--- src/rtl/needs_monitor.sv ---
// Per-need hysteresis status with debounce, sticky death detection and an
// alert queue that offers newly raised needs over a valid/ready handshake.
module needs_monitor #(
    parameter int unsigned N_NEEDS      = 6,
    parameter int unsigned LEVEL_W      = 4,
    parameter int unsigned SET_TH       = 12,
    parameter int unsigned CLR_TH       = 8,
    parameter int unsigned DEBOUNCE     = 4,
    parameter int unsigned DEATH_CH     = 0,
    parameter int unsigned DEATH_CYCLES = 8,
    localparam int unsigned ID_W        = $clog2(N_NEEDS),
    localparam int unsigned NC_W        = $clog2(N_NEEDS + 1)
) (
    input  logic                         clk_i,
    input  logic                         reset_ni,
    input  logic                         enable_i,
    input  logic [N_NEEDS*LEVEL_W-1:0]   levels_i,
    output logic [N_NEEDS-1:0]           status_o,
    output logic [NC_W-1:0]              need_count_o,
    output logic                         dead_o,
    output logic                         alert_valid_o,
    output logic [ID_W-1:0]              alert_id_o,
    input  logic                         alert_ready_i
);

    localparam int unsigned CNT_W = $clog2(DEBOUNCE + 1);
    localparam int unsigned DC_W  = $clog2(DEATH_CYCLES + 1);
    localparam logic [0:0]  ST_OFF = 1'b0;
    localparam logic [0:0]  ST_ON  = 1'b1;

    logic [N_NEEDS-1:0] status_q, status_d;
    logic [N_NEEDS-1:0] pending_q, pending_d;
    logic [CNT_W-1:0]   cnt_q [N_NEEDS];
    logic [CNT_W-1:0]   cnt_d [N_NEEDS];
    logic [DC_W-1:0]    dc_q, dc_d;
    logic               dead_q, dead_d;
    logic               alert_valid_q, alert_valid_d;
    logic [ID_W-1:0]    alert_id_q, alert_id_d;
    logic [LEVEL_W-1:0] lvl [N_NEEDS];
    logic [N_NEEDS-1:0] sel_mask;
    logic [ID_W-1:0]    sel_id;
    logic               sel_hit;
    logic               cond;

    always_comb begin
        for (int i = 0; i < N_NEEDS; i++) begin
            lvl[i] = levels_i[i*LEVEL_W +: LEVEL_W];
        end
    end

    // Hysteresis/debounce per channel plus the death counter; all frozen once dead.
    always_comb begin
        status_d = status_q;
        dc_d     = dc_q;
        dead_d   = dead_q;
        cond     = 1'b0;
        for (int i = 0; i < N_NEEDS; i++) begin
            cnt_d[i] = cnt_q[i];
        end
        if (dead_q) begin
            status_d = '1;
        end else if (enable_i) begin
            for (int i = 0; i < N_NEEDS; i++) begin
                if (status_q[i] == ST_OFF) begin
                    cond = (lvl[i] >= LEVEL_W'(SET_TH));
                end else begin
                    cond = (lvl[i] <= LEVEL_W'(CLR_TH));
                end
                if (!cond) begin
                    cnt_d[i] = '0;
                end else if (cnt_q[i] == CNT_W'(DEBOUNCE - 1)) begin
                    cnt_d[i]    = '0;
                    status_d[i] = (status_q[i] == ST_OFF) ? ST_ON : ST_OFF;
                end else begin
                    cnt_d[i] = cnt_q[i] + CNT_W'(1);
                end
            end
            if (lvl[DEATH_CH] == '1) begin
                dc_d = dc_q + DC_W'(1);
                if (dc_d == DC_W'(DEATH_CYCLES)) begin
                    dead_d   = 1'b1;
                    status_d = '1;
                end
            end else begin
                dc_d = '0;
            end
        end
    end

    // Lowest-index pending need wins the next alert slot.
    always_comb begin
        sel_hit  = 1'b0;
        sel_id   = '0;
        sel_mask = '0;
        for (int i = N_NEEDS - 1; i >= 0; i--) begin
            if (pending_q[i]) begin
                sel_hit     = 1'b1;
                sel_id      = ID_W'(i);
                sel_mask    = '0;
                sel_mask[i] = 1'b1;
            end
        end
    end

    // A rise on the same edge as a load re-arms the pending bit.
    always_comb begin
        pending_d     = pending_q;
        alert_valid_d = alert_valid_q;
        alert_id_d    = alert_id_q;
        if (dead_q) begin
            pending_d     = '0;
            alert_valid_d = 1'b0;
        end else begin
            if (!alert_valid_q || alert_ready_i) begin
                if (sel_hit) begin
                    alert_valid_d = 1'b1;
                    alert_id_d    = sel_id;
                    pending_d     = pending_q & ~sel_mask;
                end else begin
                    alert_valid_d = 1'b0;
                end
            end
            pending_d = pending_d | (status_d & ~status_q);
            if (dead_d) begin
                pending_d = '0;
            end
        end
    end

    always_ff @(posedge clk_i or negedge reset_ni) begin
        if (!reset_ni) begin
            status_q      <= '0;
            pending_q     <= '0;
            dc_q          <= '0;
            dead_q        <= 1'b0;
            alert_valid_q <= 1'b0;
            alert_id_q    <= '0;
            for (int i = 0; i < N_NEEDS; i++) begin
                cnt_q[i] <= '0;
            end
        end else begin
            status_q      <= status_d;
            pending_q     <= pending_d;
            dc_q          <= dc_d;
            dead_q        <= dead_d;
            alert_valid_q <= alert_valid_d;
            alert_id_q    <= alert_id_d;
            for (int i = 0; i < N_NEEDS; i++) begin
                cnt_q[i] <= cnt_d[i];
            end
        end
    end

    always_comb begin
        need_count_o = '0;
        for (int i = 0; i < N_NEEDS; i++) begin
            need_count_o = need_count_o + NC_W'(status_q[i]);
        end
    end

    assign status_o      = status_q;
    assign dead_o        = dead_q;
    assign alert_valid_o = alert_valid_q;
    assign alert_id_o    = alert_id_q;

endmodule

--- config.mk ---
export PLATFORM = asap7
export DESIGN_NAME = needs_monitor
export DESIGN_NICKNAME = d
export VERILOG_FILES = /design/src/rtl/needs_monitor.sv
export SDC_FILE = /design/constraint.sdc
export NUM_CORES = 1
export LEC_CHECK = 0
export BUFFER_PORTS_ARGS = -buffer_cell BUFx2_ASAP7_75t_R
export CAP_MARGIN = 20
export CORE_MARGIN = 3
export CORE_UTILIZATION = 57
export CORNER = TC
export CTS_CLUSTER_DIAMETER = 25
export DETAILED_ROUTE_END_ITERATION = 8
export PLACE_DENSITY = 0.78
export SLEW_MARGIN = 20
export SYNTH_ARGS = -nofsm -noshare
export SYNTH_HDL_FRONTEND = slang
export SYNTH_SLANG_ARGS = --single-unit
export TNS_END_PERCENT = 10
--- constraint.sdc ---
# times in ps, capacitances in fF
create_clock -name clk_i -period 360 [get_ports clk_i]
set_input_delay 18 -clock clk_i [delete_from_list [all_inputs] [get_ports clk_i]]
set_output_delay 18 -clock clk_i [all_outputs]
set_load 1 [all_outputs]
**After elaboration in Yosys (flattened, before gate mapping)**

Index checks and enable logic that the tools add are counted.

- $add $sub $neg: 12
- Order comparisons: 12
- Equal/unequal tests: 8
- Multiplexer cells: 83
- Bitwise gates (word level): 6
- Reduce and logical (&&, ||, !) cells: 5

Operators with widths:

| cell | count |
|---|---|
| $mux W6 | 15 |
| $mux W3 | 18 |
| $mux W1 | 49 |
| $ge A4 B4 Y1 const B | 6 |
| $le A4 B4 Y1 const B | 6 |
| $add A3 B1 Y3 const B | 6 |
| $eq A3 B2 Y1 const B | 6 |
| $and A6 B6 Y6 | 2 |
| $not A6 Y6 | 2 |
| $add A3 B1 Y3 | 3 |
| $eq A4 B4 Y1 const B | 2 |
| $or A6 B6 Y6 | 1 |
| $add A4 B1 Y4 const B | 1 |
| $mux W4 | 1 |
| $add A2 B1 Y3 | 1 |
| $reduce_and A3 Y1 | 1 |
| $add A1 B1 Y2 | 1 |
| $reduce_and A2 Y1 | 1 |
| $reduce_bool A2 Y1 | 1 |
| $logic_not A1 Y1 | 1 |
| $logic_or A1 B1 Y1 | 1 |
| $not A1 Y1 | 1 |

- Register bits: 39
- Input port bits: 28
- Output and inout port bits: 14
- Logic and storage cells: 138

**Longest topological paths before layout**

Gate-level depths: netlist of run 1.

- Word-level depth: 14
- Gate-level depth with buffers: 5
- Gate-level depth less buffers: 5

**Worst setup path after synthesis of run 1**

No wires, ideal clock.

- Kind: reg-to-output
- Start: register status_q[3], in the netlist status_o[3]
- End: output port need_count_o[1]
- Arrival time: 307.3 ps
- Data required time: 342.0 ps
- Setup slack: 34.7 ps
- Stages on the path, launching flop included: 6
- Buffers on the path: 0
- Cell sequence: DFFASRHQNx1 FAx1 FAx1 NOR2x1 FAx1 INVx1

- Longest elaborated chain between the ends: 3

RTL lines:

| what | RTL line | source |
|---|---|---|
| start, declared | 31 | `logic [N_NEEDS-1:0] status_q, status_d;` |
| start signal, assigned | 142 | `status_q <= status_d;` |
| $add A3 B1 Y3 (3 in a row) | 157 | `need_count_o = need_count_o + NC_W'(status_q[i]);` |
| end, declared | 19 | `output logic [NC_W-1:0] need_count_o,` |

Every way passes these cells.

**Worst setup path in the final report of run 1**

- Start: register status_q[1], in the netlist status_o[1]
- End: output port need_count_o[0]

- Longest elaborated chain between the ends: 5

RTL lines:

| what | RTL line |
|---|---|
| $add A1 B1 Y2 | 157 |
| $add A2 B1 Y3 | 157 |
| $add A3 B1 Y3 (3 in a row) | 157 |

Every way passes these cells.

==> results.md, run 1 <==
- Largest net degree at the start of global routing: 40
- Commonest non-fill, non-tap cell in the layout: BUFx2
- I/O pin count: between 40 and 50
- Maximum VDD drop: 0.00255 V
- Cell Rows: 27
- Pwr dens: 9290 mW/mm^2
- Initial DRC Count: 79
- Layout cell share with drive strength beyond 1: 32.3%
- Crit path max fanout: 2
- Wire length on M2: 223 um
- Hold Crit Class: in -> async
- Slowest-stage cell, CP: DFFASRHQNx1
- GRT Total Usage: between 4 and 5%
- Routed WL: about 720 um
- P_sw: ~0.00014 W
- Final net count: 364
- Slew headroom: 45.1%
- First-pass GRT wire length: 1.12 mm
- Leak: 30.1 nW
- Via count: around 2,600
- Setup Skew: 5.55 ps
- R2R Path Start: dead_o$_DFF_PN0_
- Final Max Slew Viols: 0
- Antenna cells: 0
- Die area: 187 um^2
- CTS tree: built
- Final period util: 107%
- Most frequent cells in the layout: BUFx2 (49), DFFASRHQNx1 (39), TIEHIx1 (39)
- CTS Root Cell: BUFx2
- Slowest stage delay, CP: 75 ps
- Fin. Hold Viols: 0
- Initial Util: about 60%
- Routed WL per cell: 1.84 um
- Total power: 0.000384 W
- Register area share after synthesis: 44.0%
- Core ar.: 55.5 um^2
- Die Ht: 13.7 um
- Gate Count Post-Synth: 240
- Reg-to-reg setup timing slack: 86 ps
- CTS Buf Count: 5
- Reg clk slew, reported paths: 36 ps
- Worst Setup End Kind: output port
- Clk sinks: 39
- Register area: 14.8 um^2
- Yosys warns: 1
- Utilization after layout: 74.5%
- Min cycle time layout: between 300 and 400 ps
- Crit path launch type: register
- Path depth of the worst reg2reg path: 4
- Die width: 13.7 um
- Area grow syn2layout: 23.3%
- Post-synth cell types: 32
- Max-Cap Viols: 0
- Routed Antenna Nets: 0
- Comb power frac: 44.4%
- Worst Tran Pin Value: 176 ps
- Sw frac: 35.9%
- Internal Dissipation: 0.000246 W
- Final worst slack: -25.2 ps
- RSZ-0062 raised after global routing: yes
- H-tree levels: 2
- # DRC: 0
- Clk network pwr share: 19.8%
- Final Wtd Congestion: 0.568
- Mapped Area: 33.6 um^2
- M3 Routed Length: 355 um
- Routed length on M4: 81 um
- Worst EP required: between 300 and 400 ps
- Vias per cell: between 6 and 7
- Pre-CTS WS: between 15 and 20 ps
- Violated checks: negative setup slack
- Fill count: 285
- First-pass detailed-route iteration total: 4
- Hold Slack: 0.677 ps
- Critical Path, Cell by Cell: FAx1 > FAx1 > BUFx3 > BUFx3 > BUFx6f > XOR2x2 > BUFx6f
- WP data arrival: 367 ps
- Post-DP HPWL: 556 um
- IO Port Bufs: between 40 and 50
- Final setup fails: 3
- Max Clk Rate: roughly 2.6 GHz
- Vias in the first global route: 2,309
- Sequential share of power: between 30% and 40%
- Multi-input gate area in the final layout: 16.5 um^2
- Worst r2r dst: dc_q[2]$_DFFE_PN0P_
- Aggregate negative setup slack: -55.5 ps
- Status: complete, but fails checks
- Syn Area/Cell: 0.140 um^2
- Setup CP Type: reg -> out
- Total gr overflow: 0
- Synth Register Bits: 39
- Clock Latency Late Sink: 54 ps
- Maximum root-to-sink buffer count: 2
[worst max-delay path, delay by kind of cell (launching register included)]
family	cells	cell delay, ps
XOR/XNOR	1	32
adder cells (fa/ha/maj)	2	125
buffers and inverters	4	81
flip-flops	1	75
[cell usage after synthesis, drive strengths merged]
library cell | instances | area share [%]
DFFASRHQN | 39 | 44
INV | 37 | 5.3
AO21 | 21 | 5.5
NOR2 | 20 | 5.2
OA21 | 17 | 5.2
AND3 | 16 | 4.2
AND4 | 10 | 3.1
OR3 | 10 | 2.6
OR4 | 10 | 3.2
AND2 | 8 | 2.1
OA211 | 8 | 2.8
AOI21 | 6 | 2.1
BUF | 6 | 1.4
OAI21 | 6 | 2.1
NAND3 | 5 | 2.4
AOI211 | 3 | 1.6
FA | 3 | 1.8
NAND2 | 3 | 0.78
NOR3 | 3 | 1.4
AND5 | 2 | 0.70
OR2 | 2 | 0.78
AO32 | 1 | 0.35
OR5 | 1 | 0.35
TIEHI | 1 | 0.13
XNOR2 | 1 | 0.48
XOR2 | 1 | 0.48
[how the worst max path moves through the flow]
| stage | endpoint | cells after the start | from |
|---|---|---|---|
| finish | need_count_o[0] | 7 | status_o[1]$_DFF_PN0_ |
| global placement | need_count_o[1] | 6 | status_o[1]$_DFF_PN0_ |
| CTS | need_count_o[1] | 6 | status_o[0]$_DFF_PN0_ |
| global route | need_count_o[1] | 7 | status_o[1]$_DFF_PN0_ |
| floorplan | need_count_o[1] | 5 | status_o[3]$_DFF_PN0_ |
| detailed placement | need_count_o[1] | 6 | status_o[1]$_DFF_PN0_ |
[through the flow]
| stage | std cells | cell area (um^2) |
|---|---|---|
| 6_report | 388 | 41.4 |
| 5_1_grt | 388 | 41.4 |
| 3_5_place_dp | 369 | 39.5 |
| 4_1_cts | 382 | 40.8 |
| 3_3_place_gp | 369 | 39.5 |
| 2_1_floorplan | 278 | 35.2 |
[power by group through the flow]
| stage | clock, W | sequential [W] | combinational (W) |
|---|---|---|---|
| finish | 0.0000761 | 0.000138 | 0.000170 |
| detailed placement | 0 | 0.000141 | 0.000142 |
| floorplan | 0 | 0.000137 | 0.000102 |
| global placement | 0 | 0.000141 | 0.000141 |
| CTS | 0.0000768 | 0.000137 | 0.000157 |
| global route | 0.0000813 | 0.000139 | 0.000180 |
[registers in the layout, indices dropped and copies added (netlist names)]
| name | flops |
|---|---|
| cnt_q | 18 |
| pending_q | 6 |
| status_o | 6 |
| dc_q | 4 |
| alert_id_o | 3 |
| alert_valid_o | 1 |
| dead_o | 1 |
[logic make-up after synthesis]
logic type | count (synthesis) | share of synthesized area (%)
compound gates | 62 | 19.5
xor+xnor | 2 | 0.956
fa+ha+maj | 3 | 1.82
buf+inv | 43 | 6.69
flops | 39 | 44.0
other cells | 1 | 0.130
simple gates | 90 | 26.8
[layer usage]
layer  vias up  global-route usage (%)  share of wire [%]
M5           0                    2.52                7.6
M4          38                    2.22                 11
M6           0                       0                  0
M3         162                    8.89                 50
M7           -                       0                  0
M1         974                       -                  -
M2        1386                    9.02                 31
[timing repair]
item | in CTS | in global routing
endpoints found under the setup margin | 3 | 3
hold buffers | 2 | 3
resized for setup | 4 | 2
pin swaps | 4 | 3
setup buffers | 3 | 3
hold endpoints to repair | 40 | 2
[cell type report]
class	instances	share of cell area, %
Inverter	37	4.26
Clock buffer	8	1.90
Tap cell	54	3.81
Tie cell	39	4.12
Sequential cell	39	35.7
Multi-Input combinational cell	157	40.0
Timing Repair Buffer	54	10.2
Power figures use the tool's default switching activity.
==> inputs of run 2 (changes only) <==
--- a/config.mk
+++ b/config.mk
@@ -5,14 +5,15 @@
 export SDC_FILE = /design/constraint.sdc
 export NUM_CORES = 1
 export LEC_CHECK = 0
+export ABC_AREA = 1
 export BUFFER_PORTS_ARGS = -buffer_cell BUFx2_ASAP7_75t_R
 export CAP_MARGIN = 20
 export CORE_MARGIN = 3
-export CORE_UTILIZATION = 57
+export CORE_UTILIZATION = 58
 export CORNER = TC
 export CTS_CLUSTER_DIAMETER = 25
 export DETAILED_ROUTE_END_ITERATION = 8
-export PLACE_DENSITY = 0.78
+export PLACE_DENSITY = 0.79
 export SLEW_MARGIN = 20
 export SYNTH_ARGS = -nofsm -noshare
 export SYNTH_HDL_FRONTEND = slang
==> results.md, run 2 <==
- Status: complete, but fails checks
- Violated checks: negative setup slack
- Maximum VDD drop: 0.00447 V (+75%)
- Sequential share of power: 31.3% (-4.5 points)
- H-tree levels: 2 (unchanged)
- Core ar.: 60.4 um^2 (+8.9%)
- Final setup fails: 3 (unchanged)
- CP bufs+invs: 3 (-1)
- Wire length on M2: 245 um (+9.9%)
- Fraction of registers with async set/reset: 100% (unchanged)
- Post-synth cell types: 26 (-19%)
- WP data arrival: 367 ps (about the same)
- RSZ-0062 raised after global routing: yes
- Most frequent cells in the layout: INVx1 (65), BUFx2 (45), DFFASRHQNx1 (39), TIEHIx1 (39), AOI21x1 (33)
- Hold Crit Class: in -> reg
- Final net count: 406 (+12%)
- Primary FF master, synth: DFFASRHQNx1
- Yosys warns: 1 (unchanged)
- Mapped Area: 37.4 um^2 (+11%)
- Utilization after layout: 74.6% (about the same)
- Post-DP HPWL: 573 um (+3.1%)
- Routed WL: 694 um (-2.9%)
- M3 Routed Length: 314 um (-12%)
- Cell class contributing the biggest share of worst-path delay: adder cells
- Count leader, synth: INVx1
- Routed WL per cell: 1.61 um (-13%)
- Die width: 14.0 um (+2.6%)
- Largest net degree at the start of global routing: 40 (unchanged)
- Slew headroom: 45.7% (+0.53 points)
- I/O pin count: 42 (unchanged)
- Worst Tran Pin Value: 174 ps (-1.70 ps)
- Pwr dens: 13,900 mW/mm^2 (+50%)
- Non-filler cells, final: 432 (+11%)
- Fin. Hold Viols: 0 (unchanged)
- CTS Root Cell: BUFx2
- CTS tree: built
- Register area share after synthesis: 39.5% (-4.5 points)
- Most instantiated cells after synthesis: INVx1 (65), DFFASRHQNx1 (39), AOI21x1 (33)
- Fill count: 313 (+9.8%)
- First-pass detailed-route iteration total: 4 (unchanged)
- Max-Cap Viols: 0 (unchanged)
- Routed length on M4: 86 um (+6.2%)
- Layout cell share with drive strength beyond 1: 22.1% (-10 points)
- Commonest non-fill, non-tap cell in the layout: INVx1
- Hold Path Origin: levels_i[7]
- CTS Buf Count: 5 (unchanged)
- Syn Area/Cell: 0.132 um^2 (-5.8%)
- Slowest-stage cell, CP: DFFASRHQNx1
- Adder-cell share of the synthesized area: 1.64% (-0.19 points)
- Max Clk Rate: 2.60 GHz (about the same)
- Maximum root-to-sink buffer count: 2 (unchanged)
- Setup CP Type: reg -> out
- Vias per cell: 5.77 (-13%)
- Comb power frac: 56.1% (+12 points)
- Hold depth: 5
- Sw frac: 43.1% (+7.2 points)
- Initial DRC Count: 29 (-63%)
- CP most frequent cell: FAx1
- IO Port Bufs: 41 (unchanged)
- Antenna cells: 0 (unchanged)
- Final Max Slew Viols: 0 (unchanged)
- P_sw: 0.000270 W (+96%)
- Routed Antenna Nets: 0 (unchanged)
- # DRC: 0 (unchanged)
- Reg-to-reg setup timing slack: 97 ps (+12 ps)
- Path depth of the worst reg2reg path: 6 (+2)
- Reg clk slew, reported paths: 36 ps (about the same)
- Clock Latency Late Sink: 55 ps (about the same)
- R2R Path Start: dc_q[0]$_DFFE_PN0P_
- Via count: 2,494 (-2.6%)
- Pre-CTS WS: 20.4 ps (+1.32 ps)
- Initial Util: 61.9% (+1.5 points)
- Post-synthesis simple-gate area fraction: 26.2% (-0.62 points)
- Top cells by area, synth: DFFASRHQNx1 (40%), AOI21x1 (10%), OAI21x1 (8.7%)
- Worst Setup End Kind: output port
- Crit path max fanout: 2 (unchanged)
- Top reg by flops: cnt_q
- Post-synthesis xor/xnor area fraction: 0.857% (-0.098 points)
- Leak: 29.0 nW (-3.9%)
- Max reg flops: 18 (unchanged)
- Vias in the first global route: 2,393 (+3.6%)
- Crit path launch type: register
- Synth Register Bits: 39 (unchanged)
- Largest family of logic cells by synthesized area: simple AND/OR/NAND/NOR gates
- Cell Rows: 28 (+3.7%)
- Final worst slack: -25.0 ps (+0.186 ps)
- Placed cells: 419 (+14%)
- Internal Dissipation: 0.000357 W (+45%)
- Critical Path, Cell by Cell: FAx1 > FAx1 > BUFx3 > NOR2x2 > FAx1 > INVx1 > BUFx3
- Worst r2r dst: pending_q[5]$_DFF_PN0_
- GRT Total Usage: 4.39% (-0.23 points)
- Die Ht: 14.0 um (+2.6%)
- Clk sinks: 39 (unchanged)
- Gate Count Post-Synth: 284 (+18%)
- Die area: 197 um^2 (+5.3%)
- Total gr overflow: 0 (unchanged)
- Final Wtd Congestion: 0.564 (-0.67%)
- Min cycle time layout: 385 ps (-0.186 ps)
- Area grow syn2layout: 20.5%
- Synth top area share: 39.5% (-4.5 points)
- Post-synthesis compound-gate area fraction: 22.4% (+2.9 points)
- Slowest stage delay, CP: 76 ps (about the same)
- First-pass GRT wire length: 1.13 mm (+0.71%)
- Worst EP required: 342 ps (about the same)
- Final period util: 107% (about the same)
- Setup Skew: 5.51 ps (-0.0485 ps)
- Hold EP: status_o[1]$_DFF_PN0_
- Largest area contributor in the synthesized netlist: DFFASRHQNx1
- Clk network pwr share: 12.6% (-7.2 points)
-- run 2: changes by cell type after synthesis, moves of 6 or more --
cell,change
OR3x1,-7
NAND3x1,+11
NOR2x1,+12
OAI21x1,+22
AND3x1,-10
AOI21x1,+27
INVx1,+30
AND4x1,-8
OA211x2,-8
OR4x1,-6
OA21x2,-12
NAND2x1,+14
AO21x1,-14
-- run 2: kinds of logic (layout without fill, tap and decap cells) --
| family | Yosys count | count (layout) |
|---|---|---|
| AOI/OAI and AO/OA | 74 | 74 |
| xor gates and xnor gates | 2 | 2 |
| adders and majority gates | 3 | 3 |
| buffers and inverters | 73 | 127 |
| DFF | 39 | 39 |
| other | 1 | 39 |
| and+or+nand+nor | 92 | 92 |
-- run 2: timing repair --
item                                    4_1_cts  5_1_grt
setup buffers                                 3        0
endpoints found under the setup margin        3        3
cloned                                        0        0
pin swaps                                     3        2
gates resized for setup                       4        0
hold buffers                                  2        0
hold endpoints to repair                     41        0
-- run 2: worst max-delay path by stage --
stage	to	from	slack [ps]	depth (start not counted)
final	need_count_o[1]	status_o[1]$_DFF_PN0_	-25	7
after global routing	need_count_o[1]	status_o[1]$_DFF_PN0_	-41	7
after CTS	need_count_o[1]	status_o[0]$_DFF_PN0_	-30	7
after detailed placement	need_count_o[1]	status_o[1]$_DFF_PN0_	20	6
after global placement	need_count_o[1]	status_o[1]$_DFF_PN0_	28	6
after floorplan	need_count_o[1]	status_o[0]$_DFF_PN0_	38	5
-- run 2: per-layer routing --
metal / GRT usage, % / part of all wire [%] / vias to the layer above
M5: 2.19 / 6.9 / 0
M3: 7.75 / 45 / 122
M6: 0 / 0 / 0
M7: 0 / 0 / -
M4: 2.48 / 12 / 29
M1: - / - / 1019
M2: 9.21 / 35 / 1324
-- run 2: power by group through the flow --
stage | sequential [W] | combinational [W] | clock [W]
3_3_place_gp | 0.000199 | 0.000316 | 0
5_1_grt | 0.000200 | 0.000374 | 0.0000820
6_report | 0.000196 | 0.000352 | 0.0000789
3_5_place_dp | 0.000199 | 0.000319 | 0
4_1_cts | 0.000196 | 0.000356 | 0.0000795
2_1_floorplan | 0.000197 | 0.000239 | 0
-- run 2: metrics by stage --
stage          power (W)  setup TNS (ps)  area, um^2  hold slack (ps)
6_report        0.000627           -34.5        45.1            0.814
5_1_grt         0.000656           -79.3        45.1             2.27
4_1_cts         0.000632           -49.6        45.1            0.521
3_5_place_dp    0.000518               0        43.7             55.1
3_3_place_gp    0.000514               0        43.7             54.0
2_1_floorplan   0.000436               0        39.1            -3.16
-- run 2: worst register-to-register path, delay by kind of cell (launching register included) --
family,cells,stage delay (ps)
DFF,1,81
AOI/OAI and AO/OA,2,78
and+or+nand+nor,3,59
buffers and inverters,1,28
-- run 2: area by class of cell --
class	instances	area, um^2	area share (%)
Tap cell	56	1.63	3.62
Multi-Input combinational cell	171	19.2	42.6
Sequential cell	39	14.8	32.8
Timing Repair Buffer	50	3.79	8.41
Clock inverter	1	0.0729	0.162
Inverter	69	3.15	6.99
Tie cell	39	1.71	3.79
Clock buffer	7	0.744	1.65
==> inputs of run 3 (changes only) <==
==> constraint.sdc (replaced) <==
# times in ps, capacitances in fF
create_clock -name clk_i -period 430 [get_ports clk_i]
set_input_delay 21.5 -clock clk_i [delete_from_list [all_inputs] [get_ports clk_i]]
set_output_delay 21.5 -clock clk_i [all_outputs]
set_load 1 [all_outputs]
==> results.md, run 3 (synthesis gave the netlist of run 2 again) <==
- Cell area after layout: 44.5 um^2 (-1.3%)
- Leak: 28.1 nW (-3.0%)
- Crit path max fanout: 3 (+1)
- Sw frac: 44.1% (+1.0 points)
- Critical Path, Cell by Cell: FAx1 > FAx1 > NOR2x1 > FAx1 > INVx1 > BUFx2
- Clock Latency Late Sink: 53 ps (about the same)
- Initial Util: 61.9% (unchanged)
- Largest net degree at the start of global routing: 40 (unchanged)
- Worst Setup End Kind: output port
- Layout cell share with drive strength beyond 1: 20.5% (-1.5 points)
- Fin. Hold Viols: 0 (unchanged)
- # DRC: 0 (unchanged)
- Final Wtd Congestion: 0.555 (-1.6%)
- Slew headroom: 44.1% (-1.5 points)
- Via count: 2,518 (+0.96%)
- Routed WL per cell: 1.62 um (+0.53%)
- Clk network pwr share: 12.8% (+0.2 points)
- Max reg flops: 18 (unchanged)
- CTS Root Cell: BUFx2
- Cell Rows: 28 (unchanged)
- M3 Routed Length: 327 um (+4.1%)
- Status: finished, final reports clean
- Crit path launch type: register
- Vias per cell: 5.91 (+2.4%)
- Reg clk slew, reported paths: 35 ps (about the same)
- Routed length on M4: 87 um (+1.2%)
- Initial DRC Count: 45 (+55%)
- Slowest-stage cell, CP: DFFASRHQNx1
- Final Max Slew Viols: 0 (unchanged)
- Pwr dens: 11,100 mW/mm^2 (-21%)
- Internal Dissipation: 0.000275 W (-23%)
- Max Clk Rate: 2.43 GHz
- CTS Buf Count: 5 (unchanged)
- GRT Total Usage: 4.46% (+0.074 points)
- Core ar.: 60.4 um^2 (unchanged)
- Maximum root-to-sink buffer count: 2 (unchanged)
- Antenna cells: 0 (unchanged)
- Hold Crit Class: in -> async
- Setup CP Type: reg -> out
- IO Port Bufs: 41 (unchanged)
- Most frequent cells in the layout: INVx1 (65), BUFx2 (47), DFFASRHQNx1 (39), TIEHIx1 (39), AOI21x1 (33)
- Commonest non-fill, non-tap cell in the layout: INVx1
- Fill count: 360 (+15%)
- Post-DP HPWL: 578 um (+0.87%)
- Comb power frac: 53.9% (-2.2 points)
- Die Ht: 14.0 um (unchanged)
- P_sw: 0.000217 W (-20%)
- Clk sinks: 39 (unchanged)
- Path depth of the worst reg2reg path: 5 (-1)
- Worst r2r dst: dc_q[2]$_DFFE_PN0P_
- Final net count: 401 (-1.2%)
- Die width: 14.0 um (unchanged)
- Min cycle time layout: 412 ps
- R2R Path Start: dead_o$_DFF_PN0_
- Final period util: 95.8%
- First-pass GRT wire length: 1.15 mm (+1.5%)
- Routed WL: 688 um (-0.86%)
- CTS tree: built
- Final setup fails: 0 (-3)
- Slowest stage delay, CP: 81 ps (+5 ps)
- Maximum VDD drop: 0.00309 V (-31%)
- Sequential share of power: 33.3% (+2.0 points)
- Aggregate negative setup slack: 0 ps (+34.5 ps)
- Vias in the first global route: 2,486 (+3.9%)
- Wire length on M2: 229 um (-6.5%)
- Worst Tran Pin Value: 179 ps (+4.88 ps)
- Area after DPL: 43.4 um^2 (-0.80%)
- Area grow syn2layout: 18.9%
- I/O pin count: 42 (unchanged)
- Total gr overflow: 0 (unchanged)
- Reg-to-reg setup timing slack: 138 ps (+41 ps)
- Routed Antenna Nets: 0 (unchanged)
- Worst EP required: 409 ps (+66 ps)
- H-tree levels: 2 (unchanged)
- WP data arrival: 391 ps (+24 ps)
- Max-Cap Viols: 0 (unchanged)
- Top reg by flops: cnt_q
- CP most frequent cell: FAx1
- Setup Skew: 4.93 ps (-0.571 ps)
- Die area: 197 um^2 (unchanged)
- First-pass detailed-route iteration total: 4 (unchanged)
[run 3: metrics by stage]
stage               total power [W]  instances  hold slack [ps]  utilization, %  worst slack, ps
finish                     0.000492        426             4.75            73.6             17.9
global route               0.000516        426             4.58            73.6          -0.0129
CTS                        0.000490        423             5.99            73.2             1.19
detailed placement         0.000429        415             56.7            71.8             65.8
global placement           0.000425        415             56.6            71.8             73.4
floorplan                  0.000365        322            0.337               -              104
[run 3: worst max path at each step]
stage                     cells after the start  slack [ps]                   from               to
after CTS                                     6           1  status_o[3]$_DFF_PN0_  need_count_o[1]
final                                         6          18  status_o[1]$_DFF_PN0_  need_count_o[1]
after floorplan                               5         104  status_o[0]$_DFF_PN0_  need_count_o[1]
after global placement                        6          73  status_o[0]$_DFF_PN0_  need_count_o[1]
after detailed placement                      6          66  status_o[3]$_DFF_PN0_  need_count_o[1]
after global routing                          6       -0.01  status_o[1]$_DFF_PN0_  need_count_o[1]
[run 3: cell type report]
class                           instances  area [um^2]  area share [%]
Tap cell                               56         1.63            3.67
Inverter                               69         3.15            7.08
Timing Repair Buffer                   45         3.32            7.48
Tie cell                               39         1.71            3.84
Multi-Input combinational cell        171         19.1            43.0
Clock buffer                            7        0.744            1.67
Sequential cell                        39         14.8            33.2
[run 3: power groups by stage]
stage,Sequential [W],Clock [W],Combinational (W)
2_1_floorplan,0.000165,0,0.000200
3_3_place_gp,0.000170,0,0.000255
3_5_place_dp,0.000172,0,0.000257
4_1_cts,0.000168,0.0000634,0.000258
5_1_grt,0.000167,0.0000660,0.000283
6_report,0.000164,0.0000629,0.000265
[run 3: layer usage]
metal	up-vias	GRT usage (%)	share of wire, %
M6	0	0	0
M3	138	8.53	48
M7	-	0	0
M1	1008	-	-
M5	0	2.09	6.4
M4	30	2.35	13
M2	1342	8.89	33
[run 3: critical path: cells and delay by family (launching register included)]
family,cells,cell delay (ps)
adder cells (fa/ha/maj),3,197
buffers and inverters,2,33
flip-flops,1,81
AND/OR/NAND/NOR,1,27
[run 3: repair_timing]
action                                  in CTS  in global routing
hold endpoints to repair                    24                  0
endpoints found under the setup margin       0                  1
setup buffers                                0                  3
hold buffers                                 1                  0
resized for setup                            0                  0
